This run uses the ASAP7 PDK with modified .lib files. The gates' delay, capacitance and power values were changed, so the results differ from those of the original ASAP7. The other PDK files (.lef, .gds, wire RC) are unchanged.

## src/rtl/fetch_stage.sv

```systemverilog
// Instruction fetch stage with IF/ID pipeline register.
// Keeps one instruction-memory request in flight at a time. A fetched word is
// parked in a hold buffer while the hazard unit stalls. On a redirect the stage
// flushes IF/ID and drops the stale response before fetching the target.
module fetch_stage #(
    parameter int                  PC_WIDTH    = 8,
    parameter int                  INSTR_WIDTH = 32,
    parameter logic [PC_WIDTH-1:0] RESET_PC    = '0
) (
    input  logic                   clk,
    input  logic                   rst_n,
    output logic                   imemReq,
    output logic [PC_WIDTH-1:0]    imemAddr,
    input  logic                   imemValid,
    input  logic [INSTR_WIDTH-1:0] imemData,
    input  logic                   stall,
    input  logic                   redirect,
    input  logic [PC_WIDTH-1:0]    redirectPc,
    output logic                   ifidValid,
    output logic [INSTR_WIDTH-1:0] ifidInstr,
    output logic [PC_WIDTH-1:0]    ifidPc,
    output logic [PC_WIDTH-1:0]    ifidPcPlus1,
    output logic [3:0]             opcode
);

    typedef enum logic [1:0] {IDLE, REQ, HOLD, DRAIN} state_t;

    localparam logic [PC_WIDTH-1:0] PC_ONE = PC_WIDTH'(1);

    state_t                 state, state_next;
    logic [PC_WIDTH-1:0]    pc, pc_next;
    logic [PC_WIDTH-1:0]    req_addr, req_addr_next;
    logic [INSTR_WIDTH-1:0] hold_buf, hold_buf_next;
    logic [PC_WIDTH-1:0]    hold_pc, hold_pc_next;
    logic                   ifid_valid, ifid_valid_next;
    logic [INSTR_WIDTH-1:0] ifid_instr, ifid_instr_next;
    logic [PC_WIDTH-1:0]    ifid_pc, ifid_pc_next;
    logic [PC_WIDTH-1:0]    ifid_pc_plus1, ifid_pc_plus1_next;

    // Next-state and next-register logic; a redirect overrides everything else.
    always_comb begin
        state_next         = state;
        pc_next            = pc;
        req_addr_next      = req_addr;
        hold_buf_next      = hold_buf;
        hold_pc_next       = hold_pc;
        ifid_valid_next    = ifid_valid;
        ifid_instr_next    = ifid_instr;
        ifid_pc_next       = ifid_pc;
        ifid_pc_plus1_next = ifid_pc_plus1;

        case (state)
            IDLE: begin
                state_next = REQ;
                if (redirect) begin
                    ifid_valid_next = 1'b0;
                    pc_next         = redirectPc;
                    req_addr_next   = redirectPc;
                end else begin
                    req_addr_next = pc;
                end
            end

            REQ: begin
                if (redirect) begin
                    ifid_valid_next = 1'b0;
                    pc_next         = redirectPc;
                    if (imemValid) begin
                        req_addr_next = redirectPc;
                    end else begin
                        state_next = DRAIN;
                    end
                end else if (imemValid) begin
                    pc_next = req_addr + PC_ONE;
                    if (stall) begin
                        hold_buf_next = imemData;
                        hold_pc_next  = req_addr;
                        state_next    = HOLD;
                    end else begin
                        ifid_valid_next    = 1'b1;
                        ifid_instr_next    = imemData;
                        ifid_pc_next       = req_addr;
                        ifid_pc_plus1_next = req_addr + PC_ONE;
                        req_addr_next      = req_addr + PC_ONE;
                    end
                end else if (!stall) begin
                    ifid_valid_next = 1'b0;
                end
            end

            HOLD: begin
                if (redirect) begin
                    ifid_valid_next = 1'b0;
                    pc_next         = redirectPc;
                    req_addr_next   = redirectPc;
                    state_next      = REQ;
                end else if (!stall) begin
                    ifid_valid_next    = 1'b1;
                    ifid_instr_next    = hold_buf;
                    ifid_pc_next       = hold_pc;
                    ifid_pc_plus1_next = hold_pc + PC_ONE;
                    req_addr_next      = pc;
                    state_next         = REQ;
                end
            end

            DRAIN: begin
                if (redirect) begin
                    ifid_valid_next = 1'b0;
                    pc_next         = redirectPc;
                end
                if (imemValid) begin
                    req_addr_next = redirect ? redirectPc : pc;
                    state_next    = REQ;
                end
            end

            default: state_next = IDLE;
        endcase
    end

    // State and pipeline registers with synchronous active-low reset.
    always_ff @(posedge clk) begin
        if (!rst_n) begin
            state         <= IDLE;
            pc            <= RESET_PC;
            req_addr      <= RESET_PC;
            hold_buf      <= '0;
            hold_pc       <= '0;
            ifid_valid    <= 1'b0;
            ifid_instr    <= '0;
            ifid_pc       <= '0;
            ifid_pc_plus1 <= '0;
        end else begin
            state         <= state_next;
            pc            <= pc_next;
            req_addr      <= req_addr_next;
            hold_buf      <= hold_buf_next;
            hold_pc       <= hold_pc_next;
            ifid_valid    <= ifid_valid_next;
            ifid_instr    <= ifid_instr_next;
            ifid_pc       <= ifid_pc_next;
            ifid_pc_plus1 <= ifid_pc_plus1_next;
        end
    end

    assign imemReq     = (state == REQ) || (state == DRAIN);
    assign imemAddr    = req_addr;
    assign ifidValid   = ifid_valid;
    assign ifidInstr   = ifid_instr;
    assign ifidPc      = ifid_pc;
    assign ifidPcPlus1 = ifid_pc_plus1;
    assign opcode      = ifid_valid ? ifid_instr[INSTR_WIDTH-1 -: 4] : 4'b0000;

endmodule

```

## config.mk

```make
export PLATFORM = asap7
export DESIGN_NAME = fetch_stage
export DESIGN_NICKNAME = d
export VERILOG_FILES = /design/src/rtl/fetch_stage.sv
export SDC_FILE = /design/constraint.sdc
export NUM_CORES = 1
export LEC_CHECK = 0
export BUFFER_PORTS_ARGS = -buffer_cell BUFx2_ASAP7_75t_R
export CAP_MARGIN = 5
export CORE_UTILIZATION = 30
export CORNER = WC
export DETAILED_ROUTE_END_ITERATION = 8
export HOLD_SLACK_MARGIN = 6.0
export REMOVE_ABC_BUFFERS = 1
export SLEW_MARGIN = 20
export SYNTH_ARGS = -nofsm -noshare
export SYNTH_HDL_FRONTEND = slang
export SYNTH_SLANG_ARGS = --single-unit
export WC_NLDM_LIB_FILES = /design/modified/asap7sc7p5t_AO_RVT_SS_nldm_211120.lib /design/modified/asap7sc7p5t_INVBUF_RVT_SS_nldm_220122.lib /design/modified/asap7sc7p5t_OA_RVT_SS_nldm_211120.lib /design/modified/asap7sc7p5t_SIMPLE_RVT_SS_nldm_211120.lib /design/modified/asap7sc7p5t_SEQ_RVT_SS_nldm_220123.lib
```

## constraint.sdc

```tcl
# times in ps, capacitances in fF
create_clock -name clk -period 1370 [get_ports clk]
set_input_delay 205.5 -clock clk [delete_from_list [all_inputs] [get_ports clk]]
set_output_delay 205.5 -clock clk [all_outputs]
set_load 2 [all_outputs]
```

## asap7_excerpts/config.mk

```make
# From asap7/config.mk (excerpt)
# The design's config.mk overrides what is set with ?=.
export DONT_USE_CELLS          = *x1p*_ASAP7* *xp*_ASAP7*
export DONT_USE_CELLS          += SDF* ICG*
export MIN_ROUTING_LAYER       ?= M2
export MIN_CLK_ROUTING_LAYER   ?= M4
export MAX_ROUTING_LAYER       ?= M7
```

## asap7_excerpts/tech.lef

```lef
# From asap7/lef/asap7_tech_1x_201209.lef (excerpt)
LAYER M1
  TYPE ROUTING ;
  DIRECTION VERTICAL ;
  PITCH 0.036 ;
  WIDTH 0.018 ;
END M1
LAYER M2
  TYPE ROUTING ;
  DIRECTION HORIZONTAL ;
  WIDTH 0.018 ;
  PITCH 0.045 0.036 ;
END M2
LAYER M3
  TYPE ROUTING ;
  DIRECTION VERTICAL ;
  PITCH 0.036 ;
  WIDTH 0.018 ;
END M3
LAYER M4
  TYPE ROUTING ;
  DIRECTION HORIZONTAL ;
  PITCH 0.048 ;
  WIDTH 0.024 ;
END M4
LAYER M5
  TYPE ROUTING ;
  DIRECTION VERTICAL ;
  PITCH 0.048 ;
  WIDTH 0.024 ;
END M5
LAYER M6
  TYPE ROUTING ;
  DIRECTION HORIZONTAL ;
  PITCH 0.064 ;
  WIDTH 0.032 ;
END M6
LAYER M7
  TYPE ROUTING ;
  DIRECTION VERTICAL ;
  PITCH 0.064 ;
  WIDTH 0.032 ;
  TYPE ROUTING ;
  DIRECTION VERTICAL ;
END M7
# From asap7/lef/asap7sc7p5t_28_R_1x_220121a.lef (excerpt)
SITE asap7sc7p5t
  CLASS CORE ;
  SIZE 0.054 BY 0.270 ;
END asap7sc7p5t
```

## asap7_excerpts/setRC.tcl

```tcl
# From asap7/setRC.tcl (excerpt)
# kohm/um and fF/um, for estimates until the routed wires are extracted.
set_layer_rc -layer M2 -resistance 4.62311E-02 -capacitance 1.84542E-01
set_layer_rc -layer M3 -resistance 3.63251E-02 -capacitance 1.53955E-01
set_layer_rc -layer M4 -resistance 2.03083E-02 -capacitance 1.89434E-01
set_layer_rc -layer M5 -resistance 1.93005E-02 -capacitance 1.71593E-01
set_layer_rc -layer M6 -resistance 1.18619E-02 -capacitance 1.76146E-01
set_layer_rc -layer M7 -resistance 1.25311E-02 -capacitance 1.47030E-01
set_wire_rc -signal -resistance 3.23151E-02 -capacitance 1.73323E-01
set_wire_rc -clock -resistance 5.13971E-02 -capacitance 1.44549E-01
```

## asap7_excerpts/modified/cells.lib

```liberty
/* modified .lib (not the original values) */
/* An excerpt, not the whole library; the values are the modified ones that the flow read. Cells:
   for some kinds of gate, the type with the most total area after synthesis of run 1. It also
   covers part of the worst setup path after layout of run 1. Delay tables are given for some arcs
   of that path, cut to the rows and columns near its slews and loads. Where several tables fit an
   arc's edges, the slowest sets its delay; tables that set no delay on this path are left out. The
   other tables are samples, cut to their first index points. All files have the units and
   conditions of the first. Everything else is left out. */
/* /design/modified/asap7sc7p5t_AO_RVT_SS_nldm_211120.lib (modified) */
library (asap7sc7p5t_AO_RVT_SS_nldm_211120) {
  delay_model : table_lookup;
  capacitive_load_unit (1,ff);
  leakage_power_unit : "1pW";
  time_unit : "1ps";
  voltage_unit : "1V";
  input_threshold_pct_fall : 50;
  input_threshold_pct_rise : 50;
  nom_voltage : 0.63;
  output_threshold_pct_fall : 50;
  output_threshold_pct_rise : 50;
  slew_lower_threshold_pct_fall : 10;
  slew_lower_threshold_pct_rise : 10;
  slew_upper_threshold_pct_fall : 90;
  slew_upper_threshold_pct_rise : 90;
  lu_table_template (delay_template_7x7_x1) {
    variable_1 : input_net_transition;
    variable_2 : total_output_net_capacitance;
  }
  cell (AOI211x1_ASAP7_75t_R) {
    area : 0.17496;
    leakage_power () {
      value : 2858.92;
    }
    pin (Y) {
      direction : output;
      function : "(!A1 * !B * !C) + (!A2 * !B * !C)";
      max_capacitance : 46.08;
      timing () {
        related_pin : "A1";
        timing_sense : negative_unate;
        timing_type : combinational;
        cell_rise (delay_template_7x7_x1) {
          index_1 ("5, 10, 20");
          index_2 ("0.72, 1.44, 2.88");
          values ( \
            "20.8184, 28.0871, 42.5635", \
            "22.2938, 29.5684, 44.0549", \
            "24.6387, 31.9588, 46.4541" \
          );
        }
      }
    }
    pin (A1) {
      direction : input;
      capacitance : 0.745516;
    }
    pin (A2) {
      direction : input;
      capacitance : 0.826005;
    }
    pin (B) {
      direction : input;
      capacitance : 0.803714;
    }
    pin (C) {
      direction : input;
      capacitance : 0.886321;
    }
  }
}
/* /design/modified/asap7sc7p5t_INVBUF_RVT_SS_nldm_220122.lib (modified) */
library (asap7sc7p5t_INVBUF_RVT_SS_nldm_211120) {
  lu_table_template (delay_template_7x7_x1) {
    variable_1 : input_net_transition;
    variable_2 : total_output_net_capacitance;
  }
  cell (BUFx2_ASAP7_75t_R) {
    area : 0.0729;
    leakage_power () {
      value : 3583.21;
    }
    pin (Y) {
      direction : output;
      function : "A";
      max_capacitance : 92.16;
      timing () {
        related_pin : "A";
        timing_sense : positive_unate;
        timing_type : combinational;
        cell_rise (delay_template_7x7_x1) {
          index_1 ("40, 80, 160, 320");
          index_2 ("5.76, 11.52, 23.04");
          values ( \
            "58.9088, 80.1199, 122.312", \
            "70.8417, 92.2023, 134.256", \
            "87.3088, 108.798, 150.843", \
            "110.398, 131.604, 173.685" \
          );
        }
      }
    }
    pin (A) {
      direction : input;
      capacitance : 0.541955;
    }
  }
  cell (INVx1_ASAP7_75t_R) {
    area : 0.04374;
    leakage_power () {
      value : 1852.75;
    }
    pin (Y) {
      direction : output;
      function : "!A";
      max_capacitance : 46.08;
    }
    pin (A) {
      direction : input;
      capacitance : 0.700307;
    }
  }
  cell (INVx2_ASAP7_75t_R) {
    area : 0.05832;
    pin (Y) {
      direction : output;
      function : "!A";
      max_capacitance : 92.16;
      timing () {
        related_pin : "A";
        timing_sense : negative_unate;
        timing_type : combinational;
        cell_rise (delay_template_7x7_x1) {
          index_1 ("160, 320");
          index_2 ("5.76, 11.52, 23.04");
          values ( \
            "93.6555, 135.337, 195.129", \
            "125.52, 182.998, 265.798" \
          );
        }
      }
    }
    pin (A) {
      direction : input;
      capacitance : 1.34233;
    }
  }
}
/* /design/modified/asap7sc7p5t_OA_RVT_SS_nldm_211120.lib (modified) */
library (asap7sc7p5t_OA_RVT_SS_nldm_211120) {
  lu_table_template (delay_template_7x7_x1) {
    variable_1 : input_net_transition;
    variable_2 : total_output_net_capacitance;
  }
  power_lut_template (power_template_7x7_x1) {
    variable_1 : input_transition_time;
    variable_2 : total_output_net_capacitance;
  }
  cell (OA211x2_ASAP7_75t_R) {
    area : 0.11664;
    leakage_power () {
      value : 3007.92;
    }
    pin (Y) {
      direction : output;
      function : "(A1 * B * C) + (A2 * B * C)";
      max_capacitance : 92.16;
      internal_power () {
        related_pin : "C";
        when : "(!A1 * A2 * B)";
        rise_power (power_template_7x7_x1) {
          index_1 ("5, 10");
          index_2 ("1.44, 2.88");
          values ( \
            "0.129784, 0.133185", \
            "0.129173, 0.132584" \
          );
        }
      }
    }
    pin (A1) {
      direction : input;
      capacitance : 0.393691;
    }
    pin (A2) {
      direction : input;
      capacitance : 0.418821;
    }
    pin (B) {
      direction : input;
      capacitance : 0.3175;
    }
    pin (C) {
      direction : input;
      capacitance : 0.326386;
    }
  }
  cell (OA21x2_ASAP7_75t_R) {
    area : 0.10206;
    pin (Y) {
      direction : output;
      function : "(A1 * B) + (A2 * B)";
      max_capacitance : 92.16;
      timing () {
        related_pin : "B";
        timing_sense : positive_unate;
        timing_type : combinational;
        when : "(A1 * !A2)";
        cell_rise (delay_template_7x7_x1) {
          index_1 ("10, 20, 40");
          index_2 ("1.44, 2.88");
          values ( \
            "59.5784, 70.1029", \
            "64.1332, 74.6779", \
            "73.1412, 83.6798" \
          );
        }
      }
    }
    pin (A1) {
      direction : input;
      capacitance : 0.446314;
    }
    pin (A2) {
      direction : input;
      capacitance : 0.472344;
    }
    pin (B) {
      direction : input;
      capacitance : 0.462499;
    }
  }
}
/* /design/modified/asap7sc7p5t_SIMPLE_RVT_SS_nldm_211120.lib (modified) */
library (asap7sc7p5t_SIMPLE_RVT_SS_nldm_211120) {
  lu_table_template (delay_template_7x7_x1) {
    variable_1 : input_net_transition;
    variable_2 : total_output_net_capacitance;
  }
  power_lut_template (power_template_7x7_x1) {
    variable_1 : input_transition_time;
    variable_2 : total_output_net_capacitance;
  }
  cell (AND2x2_ASAP7_75t_R) {
    area : 0.08748;
    pin (Y) {
      direction : output;
      function : "(A * B)";
      max_capacitance : 92.16;
      timing () {
        related_pin : "A";
        timing_sense : positive_unate;
        timing_type : combinational;
        cell_rise (delay_template_7x7_x1) {
          index_1 ("40, 80, 160");
          index_2 ("11.52, 23.04");
          values ( \
            "101.989, 154.664", \
            "113.338, 165.999", \
            "129.298, 182.736" \
          );
        }
      }
    }
    pin (A) {
      direction : input;
      capacitance : 0.563845;
    }
    pin (B) {
      direction : input;
      capacitance : 0.617889;
    }
  }
  cell (AND3x1_ASAP7_75t_R) {
    area : 0.08748;
    leakage_power () {
      value : 4161.53;
    }
    pin (Y) {
      direction : output;
      function : "(A * B * C)";
      max_capacitance : 46.08;
    }
    pin (A) {
      direction : input;
      capacitance : 0.691322;
    }
    pin (B) {
      direction : input;
      capacitance : 0.644028;
    }
    pin (C) {
      direction : input;
      capacitance : 0.643032;
    }
  }
  cell (NAND2x1_ASAP7_75t_R) {
    area : 0.08748;
    leakage_power () {
      value : 1999;
    }
    pin (Y) {
      direction : output;
      function : "(!A) + (!B)";
      max_capacitance : 46.08;
      timing () {
        related_pin : "A";
        timing_sense : negative_unate;
        timing_type : combinational;
        cell_rise (delay_template_7x7_x1) {
          index_1 ("5, 10");
          index_2 ("0.72, 1.44, 2.88");
          values ( \
            "28.3809, 37.38, 54.9992", \
            "31.4983, 40.5747, 58.267" \
          );
        }
      }
      internal_power () {
        related_pin : "B";
        rise_power (power_template_7x7_x1) {
          index_1 ("5, 10");
          index_2 ("0.72, 1.44, 2.88");
          values ( \
            "0.0836104, 0.0862256, 0.088128", \
            "0.0801765, 0.0834511, 0.0857191" \
          );
        }
      }
    }
    pin (A) {
      direction : input;
      capacitance : 1.12838;
    }
    pin (B) {
      direction : input;
      capacitance : 1.12782;
    }
  }
  cell (NOR2x1_ASAP7_75t_R) {
    area : 0.08748;
    leakage_power () {
      value : 1880.02;
    }
    pin (Y) {
      direction : output;
      function : "(!A * !B)";
      max_capacitance : 46.08;
      timing () {
        related_pin : "A";
        timing_sense : negative_unate;
        timing_type : combinational;
        cell_rise (delay_template_7x7_x1) {
          index_1 ("5, 10, 20");
          index_2 ("0.72, 1.44, 2.88");
          values ( \
            "13.6658, 18.2229, 27.2376", \
            "15.2653, 19.8562, 28.9079", \
            "18.0342, 22.6594, 31.7662" \
          );
        }
      }
    }
    pin (A) {
      direction : input;
      capacitance : 1.00602;
    }
    pin (B) {
      direction : input;
      capacitance : 1.02255;
    }
  }
  cell (OR3x1_ASAP7_75t_R) {
    area : 0.08748;
    leakage_power () {
      value : 3172.59;
    }
    pin (Y) {
      direction : output;
      function : "(A) + (B) + (C)";
      max_capacitance : 46.08;
      timing () {
        related_pin : "A";
        timing_sense : positive_unate;
        timing_type : combinational;
        cell_rise (delay_template_7x7_x1) {
          index_1 ("5, 10, 20");
          index_2 ("0.72, 1.44");
          values ( \
            "32.5339, 40.7758", \
            "35.4832, 43.7658", \
            "41.3651, 49.6037" \
          );
        }
      }
    }
    pin (A) {
      direction : input;
      capacitance : 0.488769;
    }
    pin (B) {
      direction : input;
      capacitance : 0.454704;
    }
    pin (C) {
      direction : input;
      capacitance : 0.455167;
    }
  }
  cell (XNOR2x2_ASAP7_75t_R) {
    area : 0.16038;
    leakage_power () {
      value : 8035.9;
    }
    pin (Y) {
      direction : output;
      function : "(A * B) + (!A * !B)";
      max_capacitance : 92.16;
      timing () {
        related_pin : "A";
        timing_sense : positive_unate;
        timing_type : combinational;
        when : "B";
        cell_rise (delay_template_7x7_x1) {
          index_1 ("5, 10");
          index_2 ("1.44, 2.88, 5.76");
          values ( \
            "50.5947, 59.9319, 76.0651", \
            "52.6944, 62.0349, 78.1697" \
          );
        }
      }
    }
    pin (A) {
      direction : input;
      capacitance : 0.820994;
    }
    pin (B) {
      direction : input;
      capacitance : 0.7815;
    }
  }
}
/* /design/modified/asap7sc7p5t_SEQ_RVT_SS_nldm_220123.lib (modified) */
library (asap7sc7p5t_SEQ_RVT_SS_nldm_220123) {
  lu_table_template (delay_template_7x7) {
    variable_1 : input_net_transition;
    variable_2 : total_output_net_capacitance;
  }
  power_lut_template (passive_power_template_7x1) {
    variable_1 : input_transition_time;
  }
  cell (DFFHQNx1_ASAP7_75t_R) {
    area : 0.2916;
    leakage_power () {
      value : 5572.38;
    }
    pin (QN) {
      direction : output;
      function : "IQN";
      max_capacitance : 46.08;
      timing () {
        related_pin : "CLK";
        timing_sense : non_unate;
        timing_type : rising_edge;
        cell_fall (delay_template_7x7) {
          index_1 ("40, 80, 160");
          index_2 ("2.88, 5.76, 11.52, 23.04");
          values ( \
            "153.886, 182.471, 229.263, 314.874", \
            "169.824, 198.405, 245.214, 330.831", \
            "192.202, 220.785, 267.647, 353.262" \
          );
        }
      }
    }
    pin (CLK) {
      direction : input;
      capacitance : 0.500235;
      internal_power () {
        when : "(!D * !QN)";
        fall_power (passive_power_template_7x1) {
          index_1 ("5, 10, 20");
          values ( \
            "0.288833, 0.287487, 0.284865" \
          );
        }
      }
    }
    pin (D) {
      direction : input;
      capacitance : 0.587693;
    }
    ff (IQN,IQNN) {
      clocked_on : "CLK";
      next_state : "!D";
    }
  }
}
```

# results with the modified .lib
# Word level (Yosys, flattened, before mapping)
# Index checks and enable logic that the tools add are counted.
# totals
regBits	107
latchBits	0
ram_bits	0
mem_bits_ro	0
inputBits	45
out_inout_bits	62
word_cells	82
n_memories	0
# op_classes
n_addsub	2
n_mul	0
div_mod_pow	0
order_cmp	0
n_eq_ne	16
shift	0
mux	44
n_bitwise	1
reduce_logical	10
# ops
op	n
2-to-1 mux 32 bit	5
2-to-1 mux 8 bit	18
one-hot mux 32 bit (2 select lines)	1
one-hot mux 8 bit (2 select lines)	3
one-hot mux 8 bit (4 select lines)	1
adder 8 x 1 -> 8 bit, second input constant	2
inequality test 3 bit, second input constant	5
2-to-1 mux 2 bit	7
inequality test 2 bit, second input constant	6
one-hot mux 2 bit (4 select lines)	1
AND reduction 4 bit	2
2-to-1 mux 1 bit	6
AND reduction 6 bit	1
AND reduction 5 bit	1
== test 2 bit, second input constant	2
2-to-1 mux 4 bit	1
inequality test 4 bit, second input constant	1
one-hot mux 1 bit (3 select lines)	1
OR reduction 3 bit	1
== test 2 x 1 -> 1 bit, second input constant	1
zero test 2 bit	1
inequality test 2 x 1 -> 1 bit, second input constant	1
AND reduction 2 bit	1
nonzero test 2 bit	1
other kinds (3)	3

# Depth between registers and ports, before layout
# Gate-level depths: netlist of run 1.
# depth
depth_word	5
depth_mapped	8

# Worst setup path before layout of run 1
# OpenSTA, ideal clock, no wires.
# synth_timing
path_kind	input to register
from	input port stall
to	register hold_pc[0]
setup_ps	42.3
arrival_time_ps	680.3
required_time_ps	1327.7
slack_ps	647.4
stages	8
cell_sequence	BUFx2 > INVx1 > OR4x1 > BUFx2 > BUFx2 > NAND2x1 > OA211x2 > BUFx2
# synth_via
elab_chain_len	1
# synth_lines
element	line	rtl
from (decl)	16	input logic stall,
AND reduction 4 bit (no source line)	--	
to (signal assigned)	139	hold_pc <= hold_pc_next;
to (decl)	34	logic [PC_WIDTH-1:0] hold_pc, hold_pc_next;
# No other way between the ends.
# A chain may end at the register's enable or synchronous reset.

# Worst setup path in the final report of run 1
# layout_timing
from	register state[1]
to	register ifid_pc_plus1[5] (netlist: ifidPcPlus1[5])
# layout_via
elab_chain_len	3
word_cells_on_any_way	10
cone_classes	eq/ne (7); mux (1); reduce/logical (2)
# layout_lines
element	line	rtl
from (decl)	30	state_t state, state_next;
from (signal assigned)	135	state <= state_next;
== test 2 bit / == test 2 x 1 -> 1 bit (equally long branches)	52	case (state)
inequality test 2 bit (no source line) / nonzero test 2 bit (equally long branches)	--	
AND reduction 6 bit (no source line)	--	
to (signal assigned)	143	ifid_pc_plus1 <= ifid_pc_plus1_next;
to (decl)	38	logic [PC_WIDTH-1:0] ifid_pc_plus1, ifid_pc_plus1_next;
# Several ways; a longest one is shown, not always the timed one.

# The excerpt's cells in the synthesized netlist of run 1
# synth_cells_by_type
cell	n	area_um2
DFFHQNx1	107	31.201
OA211x2	95	11.081
NAND2x1	88	7.698
AOI211x1	43	7.523
BUFx2	93	6.780
INVx1	70	3.062
OA21x2	12	1.225
NOR2x1	13	1.137
AND3x1	11	0.962
XNOR2x2	5	0.802
AND2x2	8	0.700
OR3x1	6	0.525
INVx2	1	0.058
types not in the excerpt (25)	68	7.596
total	620	80.350

# Cell delays on the worst setup path of the routed design of run 1
# With extracted wires. A load is pins plus wire; the timer also models wire resistance, so a delay can differ from the table's value at that load.
# layout_launch
path_kind	register to register
launch_clock_arrival_ps	121.3
# layout_path_arcs
cell	pins	edge_in_out	input_wire_delay_ps	in_slew_ps	output_load_fF	arc_delay_ps	t_out_ps
DFFHQNx1	CLK->QN	rise->fall	0.0	61.9	8.89	216.4	337.7
INVx2	A->Y	fall->rise	0.4	173.5	8.73	117.8	455.9
AND2x2	A->Y	rise->rise	0.4	155.9	13.46	136.2	592.6
OA21x2	A1->Y	rise->rise	1.6	154.2	10.49	176.2	770.4
BUFx2	A->Y	rise->rise	3.7	158.3	17.28	128.1	902.2
OA21x2	A2->Y	rise->rise	4.0	154.6	0.53	108.1	1014.3
OA21x2	B->Y	rise->rise	0.0	32.9	0.64	64.1	1078.4
# layout_path_end
arrival_time_ps	1078.5
required_time_ps	1455.8
slack_ps	377.4

# results with the modified .lib
==> flow_summary.yaml, run 1 <==
outcome:
  status: "complete, no violations"
layout:
  diodes: 0
  num-fill-cells: 1270
  final_area_sq_um: 87.0
  multi_input_area_sq_um: 38.4
  drive_gt1_share_pct: 40.7
  layout.nets: 693
  final-seq-area_sq_um: 31.2
  area_growth_pct: 8.29
synthesis:
  synthCells: 620
  ys.flop_type: "DFFHQNx1"
  ys_warn_count: 1
  yosys.area.top_type: "DFFHQNx1"
  ys_top_cells_by_area: "DFFHQNx1 39%, OA211x2 14%, NAND2x1 9.6%"
  netlist.area_leader.share_pct: 38.8
  avgSynthCellArea_sq_um: 0.130
  syn_area_sq_um: 80.4
  async_flop_share_pct: 0
  synth_seq_cells: 107
  synthAdderAreaFrac_pct: 0
  ys_seq_area_share_pct: 38.8
  synth_compound_area_share_pct: 30.4
  yosysUniqueCellTypes: 38
  synth_xor_area_share_pct: 1.61
  synth_comb_area_leader: "compound AO/OA/AOI/OAI gates"
  yosys.area_share.simple_pct: 15.7
global_routing:
  grt-ovfl-total: 0
  grt_max_degree: 82
  grt_pass1_wl_um: 2610
  grt_pass1_vias: 4849
  m2_usage_pct: 14.8
  grt_util_m3_pct: 10.6
  use_m4_pct: 1.88
  busiest_layer: "M2"
  track_usage_pct: 5.93
setup_path:
  cp-endpoint: "ifidPcPlus1[5]$_SDFFE_PN0P_"
  r2r_slack_ps: 377
  worst-endpoint-arrival_ps: 1078
  critPathMostFrequentCell: "OA21x2"
  crit_path_start: "state[1]$_SDFFE_PN0P_"
  crit_required_ps: 1456
  crit_type: "reg2reg"
  path_cells: "INVx2 -> AND2x2 -> OA21x2 -> BUFx2 -> OA21x2 -> OA21x2"
  worstPathMaxFanout: 31
  reg2reg_depth: 6
  worstReg2RegEnd: "ifidPcPlus1[5]$_SDFFE_PN0P_"
  r2r_start: "state[1]$_SDFFE_PN0P_"
  cp_slowest_stage_delay_ps: 216
  startpoint_type: "register"
  cp_slowest_cell: "DFFHQNx1"
  cp-end-kind: "register"
timing:
  fin_worst_skew_ps: 12.0
  relSlewSlack_pct: 26.0
  period_share_pct: 72.5
  setup_viol: 0
  tns_ps: 0
  fmax_ghz: 1.01
  slew_violations: 0
  tightest_slew_ps: 237
  timing.final.hold_violations: 0
  rsz0062_at_grt: "false"
  final.min_clock_period_ps: 993
routing:
  routed_wl_um: 1670
  dr.pass1.iters: 3
  num_vias: 5333
  drt-initial-drc-count: 167
  viasPerCell: 6.90
  wl_per_cell_um: 2.16
  antenna_left: 0
  drc: 0
floorplanning:
  die_h_um: 18.4
  core_area_sq_um: 264
  die_w_um: 18.4
  dieArea_sq_um: 337
  initial_utilization_pct: 30.4
  pin_count: 107
  row_count: 60
power_and_ir_drop:
  internal_power_w: 0.0000687
  pwr-share-seq_pct: 46.1
  p_leak_nw: 2000
  clock_power_share_pct: 33.5
  swShare_pct: 38.6
  switchingPower_w: 0.0000445
  ir_drop_uv: 383
  p_comb_share_pct: 20.4
  power_density_mw_per_mm2: 1320
clocking:
  insertion_delay_ps: 121
  clock_path_buffers: 2
  clk_pin_slew_ps: 62
  cts_tree: "done"
  numCtsBuffers: 9
  htree_levels: 3
  post-cts-setup-buffer-count: 0
  ctsResizeCount: 0
  cts-root-buf: "BUFx4"
  cts_sinks: 107
  cts-hold-fix-buffers: 0
job:
  max-cap-violations: 0
placement:
  hpwl_um: 1120
  gp_congestion: 0.512
  place_area_sq_um: 84.9
  io_buffers: 106
worst_hold_path:
  hold_depth: 1
  min_path_type: "reg2reg"
power by group through the flow:
stage | Sequential (W) | Combinational, W | Clock, W
floorplan | 0.0000548 | 0.0000170 | 0
global placement | 0.0000551 | 0.0000234 | 0
detailed placement | 0.0000551 | 0.0000235 | 0
CTS | 0.0000532 | 0.0000236 | 0.0000394
global route | 0.0000535 | 0.0000250 | 0.0000413
finish | 0.0000531 | 0.0000235 | 0.0000386
worst min-delay path by stage:
stage / start / endpoint / slack [ps]
after CTS: ifidInstr[20]$_SDFFE_PN0P_ / ifidInstr[20]$_SDFFE_PN0P_ / 124
after global routing: ifidPc[3]$_SDFFE_PN0P_ / ifidPc[3]$_SDFFE_PN0P_ / 126
after global placement: ifidInstr[22]$_SDFFE_PN0P_ / ifidInstr[22]$_SDFFE_PN0P_ / 124
final: ifidInstr[25]$_SDFFE_PN0P_ / ifidInstr[25]$_SDFFE_PN0P_ / 122
after floorplan: ifidPcPlus1[4]$_SDFFE_PN0P_ / ifidPcPlus1[4]$_SDFFE_PN0P_ / 120
after detailed placement: ifidInstr[12]$_SDFFE_PN0P_ / ifidInstr[12]$_SDFFE_PN0P_ / 123
Yosys cell counts (2+ instances only):
cell type,number
AND2x2,8
AND3x1,11
AND4x1,4
AO21x1,24
AO221x1,3
AOI211x1,43
AOI21x1,3
BUFx2,93
BUFx3,4
BUFx6f,2
DFFHQNx1,107
INVx1,70
NAND2x1,88
NOR2x1,13
OA211x2,95
OA21x2,12
OAI21x1,5
OAI22x1,2
OR3x1,6
OR3x2,2
OR4x1,3
XNOR2x2,5
XOR2x2,2
layout by cell type (no fill, tap or decap), types with 4 or more instances in the layout:
cell type,netlist,layout
AND4x1,4,4
AO21x1,24,24
OA21x2,12,12
BUFx2,93,111
AND2x2,8,8
INVx1,70,69
OR3x1,6,6
OAI21x1,5,5
BUFx4,0,9
DFFHQNx1,107,107
OA211x2,95,95
NAND2x1,88,88
NOR2x1,13,13
XNOR2x2,5,5
AND3x1,11,11
AOI211x1,43,43
metrics by stage:
| stage | util (%) | hold WS (ps) | total power [W] | instances | setup slack (ps) |
|---|---|---|---|---|---|
| after floorplan | - | 120 | 0.0000718 | 519 | -402 |
| after global placement | 32.1 | 124 | 0.0000785 | 753 | 415 |
| after detailed placement | 32.1 | 123 | 0.0000786 | 755 | 396 |
| after CTS | 32.7 | 124 | 0.000116 | 771 | 380 |
| after global routing | 32.9 | 126 | 0.000120 | 773 | 335 |
| final | 32.9 | 122 | 0.000115 | 773 | 377 |
layer usage:
metal | vias up | wire, um
M1 | 2133 | -
M2 | 2882 | 738
M3 | 260 | 752
M4 | 58 | 120
M5 | 0 | 60
M6 | 0 | 0
M7 | - | 0
cell type report:
class | count | share of cell area (%)
multi-input cells | 341 | 44.1
clock inverters | 7 | 0.721
repair buffers | 118 | 10.6
flip-flops and latches | 107 | 35.9
well taps | 120 | 4.02
inverters | 71 | 3.64
clock buffers | 9 | 1.06
critical path, delay by kind of cell (launching register included):
kind / cells / cell delay, ps
AOI/OAI and AO/OA: 3 / 348
buffers and inverters: 2 / 246
DFF: 1 / 216
and+or+nand+nor: 1 / 136
sequential cells by signal, summed over array words and instances (netlist names):
| name | flops |
|---|---|
| hold_buf | 32 |
| ifidInstr | 32 |
| hold_pc | 8 |
| ifidPcPlus1 | 8 |
| ifidPc | 8 |
| imemAddr | 8 |
| pc | 8 |
| state | 2 |
| ifidValid | 1 |
cells by family (layout without fill, tap and decap cells):
family                 after synthesis  in the layout
buffers and inverters              172            205
AND/OR/NAND/NOR                    141            141
flip-flops                         107            107
XOR/XNOR                             8              8
AO/OA/AOI/OAI                      192            192
No activity file was read; power rests on OpenSTA's default activity.
==> inputs of run 2 (changes only) <==
--- a/config.mk
+++ b/config.mk
@@ -5,6 +5,7 @@
 export SDC_FILE = /design/constraint.sdc
 export NUM_CORES = 1
 export LEC_CHECK = 0
+export ABC_AREA = 1
 export BUFFER_PORTS_ARGS = -buffer_cell BUFx2_ASAP7_75t_R
 export CAP_MARGIN = 5
 export CORE_UTILIZATION = 30
==> constraint.sdc (replaced) <==
# times in ps, capacitances in fF
create_clock -name clk -period 844 [get_ports clk]
set_input_delay 126.6 -clock clk [delete_from_list [all_inputs] [get_ports clk]]
set_output_delay 126.6 -clock clk [all_outputs]
set_load 2 [all_outputs]
# results with the modified .lib
==> flow_summary.yaml, run 2 <==
placement:
  place_ws_ps: 153
  hpwl_um: 1190
  gp_congestion: 0.517
  place_area_sq_um: 95.4
  io_buffers: 106
synthesis:
  yosysMostFrequentCell: "INVx1"
  yosysUniqueCellTypes: 23
  ys.flop_type: "DFFHQNx1"
  yosys.area.top_type: "DFFHQNx1"
  async_flop_share_pct: 0
  ys_top_cells_by_area: "DFFHQNx1 36%, AOI21x1 13%, AOI211x1 10%"
  synthAdderAreaFrac_pct: 0
  synth_compound_area_share_pct: 37.5
  synthCells: 718
  syn_area_sq_um: 86.7
  synth_seq_cells: 107
  yosys.area_share.simple_pct: 13.3
  synth_comb_area_leader: "compound AO/OA/AOI/OAI gates"
  avgSynthCellArea_sq_um: 0.121
  synth_xor_area_share_pct: 0.555
  netlist.area_leader.share_pct: 36.0
  ys_seq_area_share_pct: 36.0
  ys_warn_count: 1
  yosys-top-cells-count: "158 x INVx1, 107 x DFFHQNx1, 96 x AOI21x1"
timing:
  fmax_ghz: 1.43
  relSlewSlack_pct: 17.3
  slew_violations: 0
  fin_worst_skew_ps: 11.4
  worst_hold_slack_ps: 33.8
  setup_viol: 0
  period_share_pct: 82.8
  rsz0062_at_grt: "false"
  worst_slack_ps: 145
  timing.final.hold_violations: 0
  tightest_slew_ps: 265
  final.min_clock_period_ps: 699
floorplanning:
  dieArea_sq_um: 361
  core_area_sq_um: 284
  die_w_um: 19.0
  initial_utilization_pct: 30.5
  pin_count: 107
  row_count: 62
  die_h_um: 19.0
setup_path:
  crit_type: "reg2reg"
  worst-endpoint-arrival_ps: 787
  startpoint_type: "register"
  worstPathMaxFanout: 35
  cp-end-kind: "register"
  crit_required_ps: 932
  crit_path_start: "state[1]$_SDFFE_PN0P_"
  r2r_start: "state[1]$_SDFFE_PN0P_"
routing:
  drt-initial-drc-count: 78
  antenna_left: 0
  num_vias: 5813
  wl_m3_um: 802
  routed_wl_um: 1720
  dr.pass1.iters: 4
  route.m4.wl_um: 126
  viasPerCell: 6.28
  wl_per_cell_um: 1.86
  drc: 0
  wl_m2_um: 734
  top_layer: "M5"
clocking:
  clock_path_buffers: 2
  cts-hold-fix-buffers: 0
  post-cts-setup-buffer-count: 0
  cts_tree: "done"
  cts-root-buf: "BUFx4"
  ctsResizeCount: 0
  htree_levels: 3
  numCtsBuffers: 9
  insertion_delay_ps: 121
  cts_sinks: 107
  clk_pin_slew_ps: 65
layout:
  diodes: 0
  final_area_sq_um: 97.5
  drive_gt1_share_pct: 23.8
  layout.nets: 841
  num-fill-cells: 1421
  final_common_cell: "INVx1"
  final_cell_mix: "157 x INVx1, 113 x BUFx2, 106 x DFFHQNx1"
  area_growth_pct: 12.5
global_routing:
  grt_pass1_vias: 5518
  grt-ovfl-total: 0
  grt_max_degree: 82
  grt_pass1_wl_um: 2740
  track_usage_pct: 5.93
outcome:
  status: "complete, no violations"
power_and_ir_drop:
  p_leak_nw: 2040
  power_density_mw_per_mm2: 2160
  ir_drop_uv: 708
worst_hold_path:
  min_from: "imemData[18]"
  min_path_type: "in2reg"
job:
  max-cap-violations: 0
[run 2: cell types whose count changed in the layout (fill, tap and decap cells not counted), moves of 6 or more]
cell	delta
OA21x2	+21
AO21x1	+61
NOR2x1	+75
NOR3x1	+7
AND3x1	-6
OR3x1	-6
OA211x2	-95
AOI21x1	+93
NAND2x1	-83
INVx1	+88
AOI22x1	+6
AOI211x1	+8
[run 2: cell families after synthesis]
group / after synthesis
xor gates and xnor gates: 3
AOI/OAI and AO/OA: 275
and+or+nand+nor: 121
buffers and inverters: 212
DFF: 107
[run 2: stage by stage]
step | util (%) | TNS (ps) | instances | total power, W
floorplan | - | -30518 | 669 | 0.000139
detailed placement | 33.6 | 0 | 909 | 0.000150
CTS | 34.3 | 0 | 925 | 0.000214
global placement | 33.6 | 0 | 909 | 0.000149
finish | 34.3 | 0 | 925 | 0.000210
global route | 34.3 | 0 | 925 | 0.000220
[run 2: final cells by class]
| class | count | area [sq um] | share of cell area [%] |
|---|---|---|---|
| clock buffers | 10 | 0.991 | 1.02 |
| clock inverters | 6 | 1.06 | 1.09 |
| inverters | 163 | 7.35 | 7.54 |
| multi-input cells | 399 | 44.5 | 45.7 |
| flip-flops and latches | 107 | 31.2 | 32.0 |
| well taps | 124 | 3.62 | 3.71 |
| repair buffers | 116 | 8.72 | 8.94 |
[run 2: worst max-delay path, stage by stage (launching register included)]
cell,delay [ps]
DFFHQNx1,188
INVx3,47
NOR2x2,40
INVx3,59
NOR2x2,40
NOR2x2,35
AND2x4,58
INVx4,79
BUFx2,90
AOI21x1,25
[run 2: worst paths after layout]
kind / to / slack [ps] / cells after the start
min: hold_buf[18]$_SDFFE_PN0P_ / 34 / 3
min reg2reg: ifidPc[7]$_SDFFE_PN0P_ / 112 / 1
max: ifidPc[4]$_SDFFE_PN0P_ / 145 / 9
max reg2reg: ifidPc[4]$_SDFFE_PN0P_ / 145 / 9
[run 2: report_power, final]
part	total [W]	leakage, nW	internal (W)	switching, W
combinational	0.0000570	1480	0.0000213	0.0000342
clock	0.0000647	58.8	0.0000172	0.0000475
sequential	0.0000887	502	0.0000815	0.00000669
total	0.000210	2040	0.000120	0.0000884
[run 2: metal layers]
metal | vias up | track usage (%)
M7 | - | 0
M5 | 0 | 1.58
M4 | 58 | 2.37
M6 | 0 | 0
M3 | 244 | 11.3
M2 | 3060 | 13.8
M1 | 2451 | -
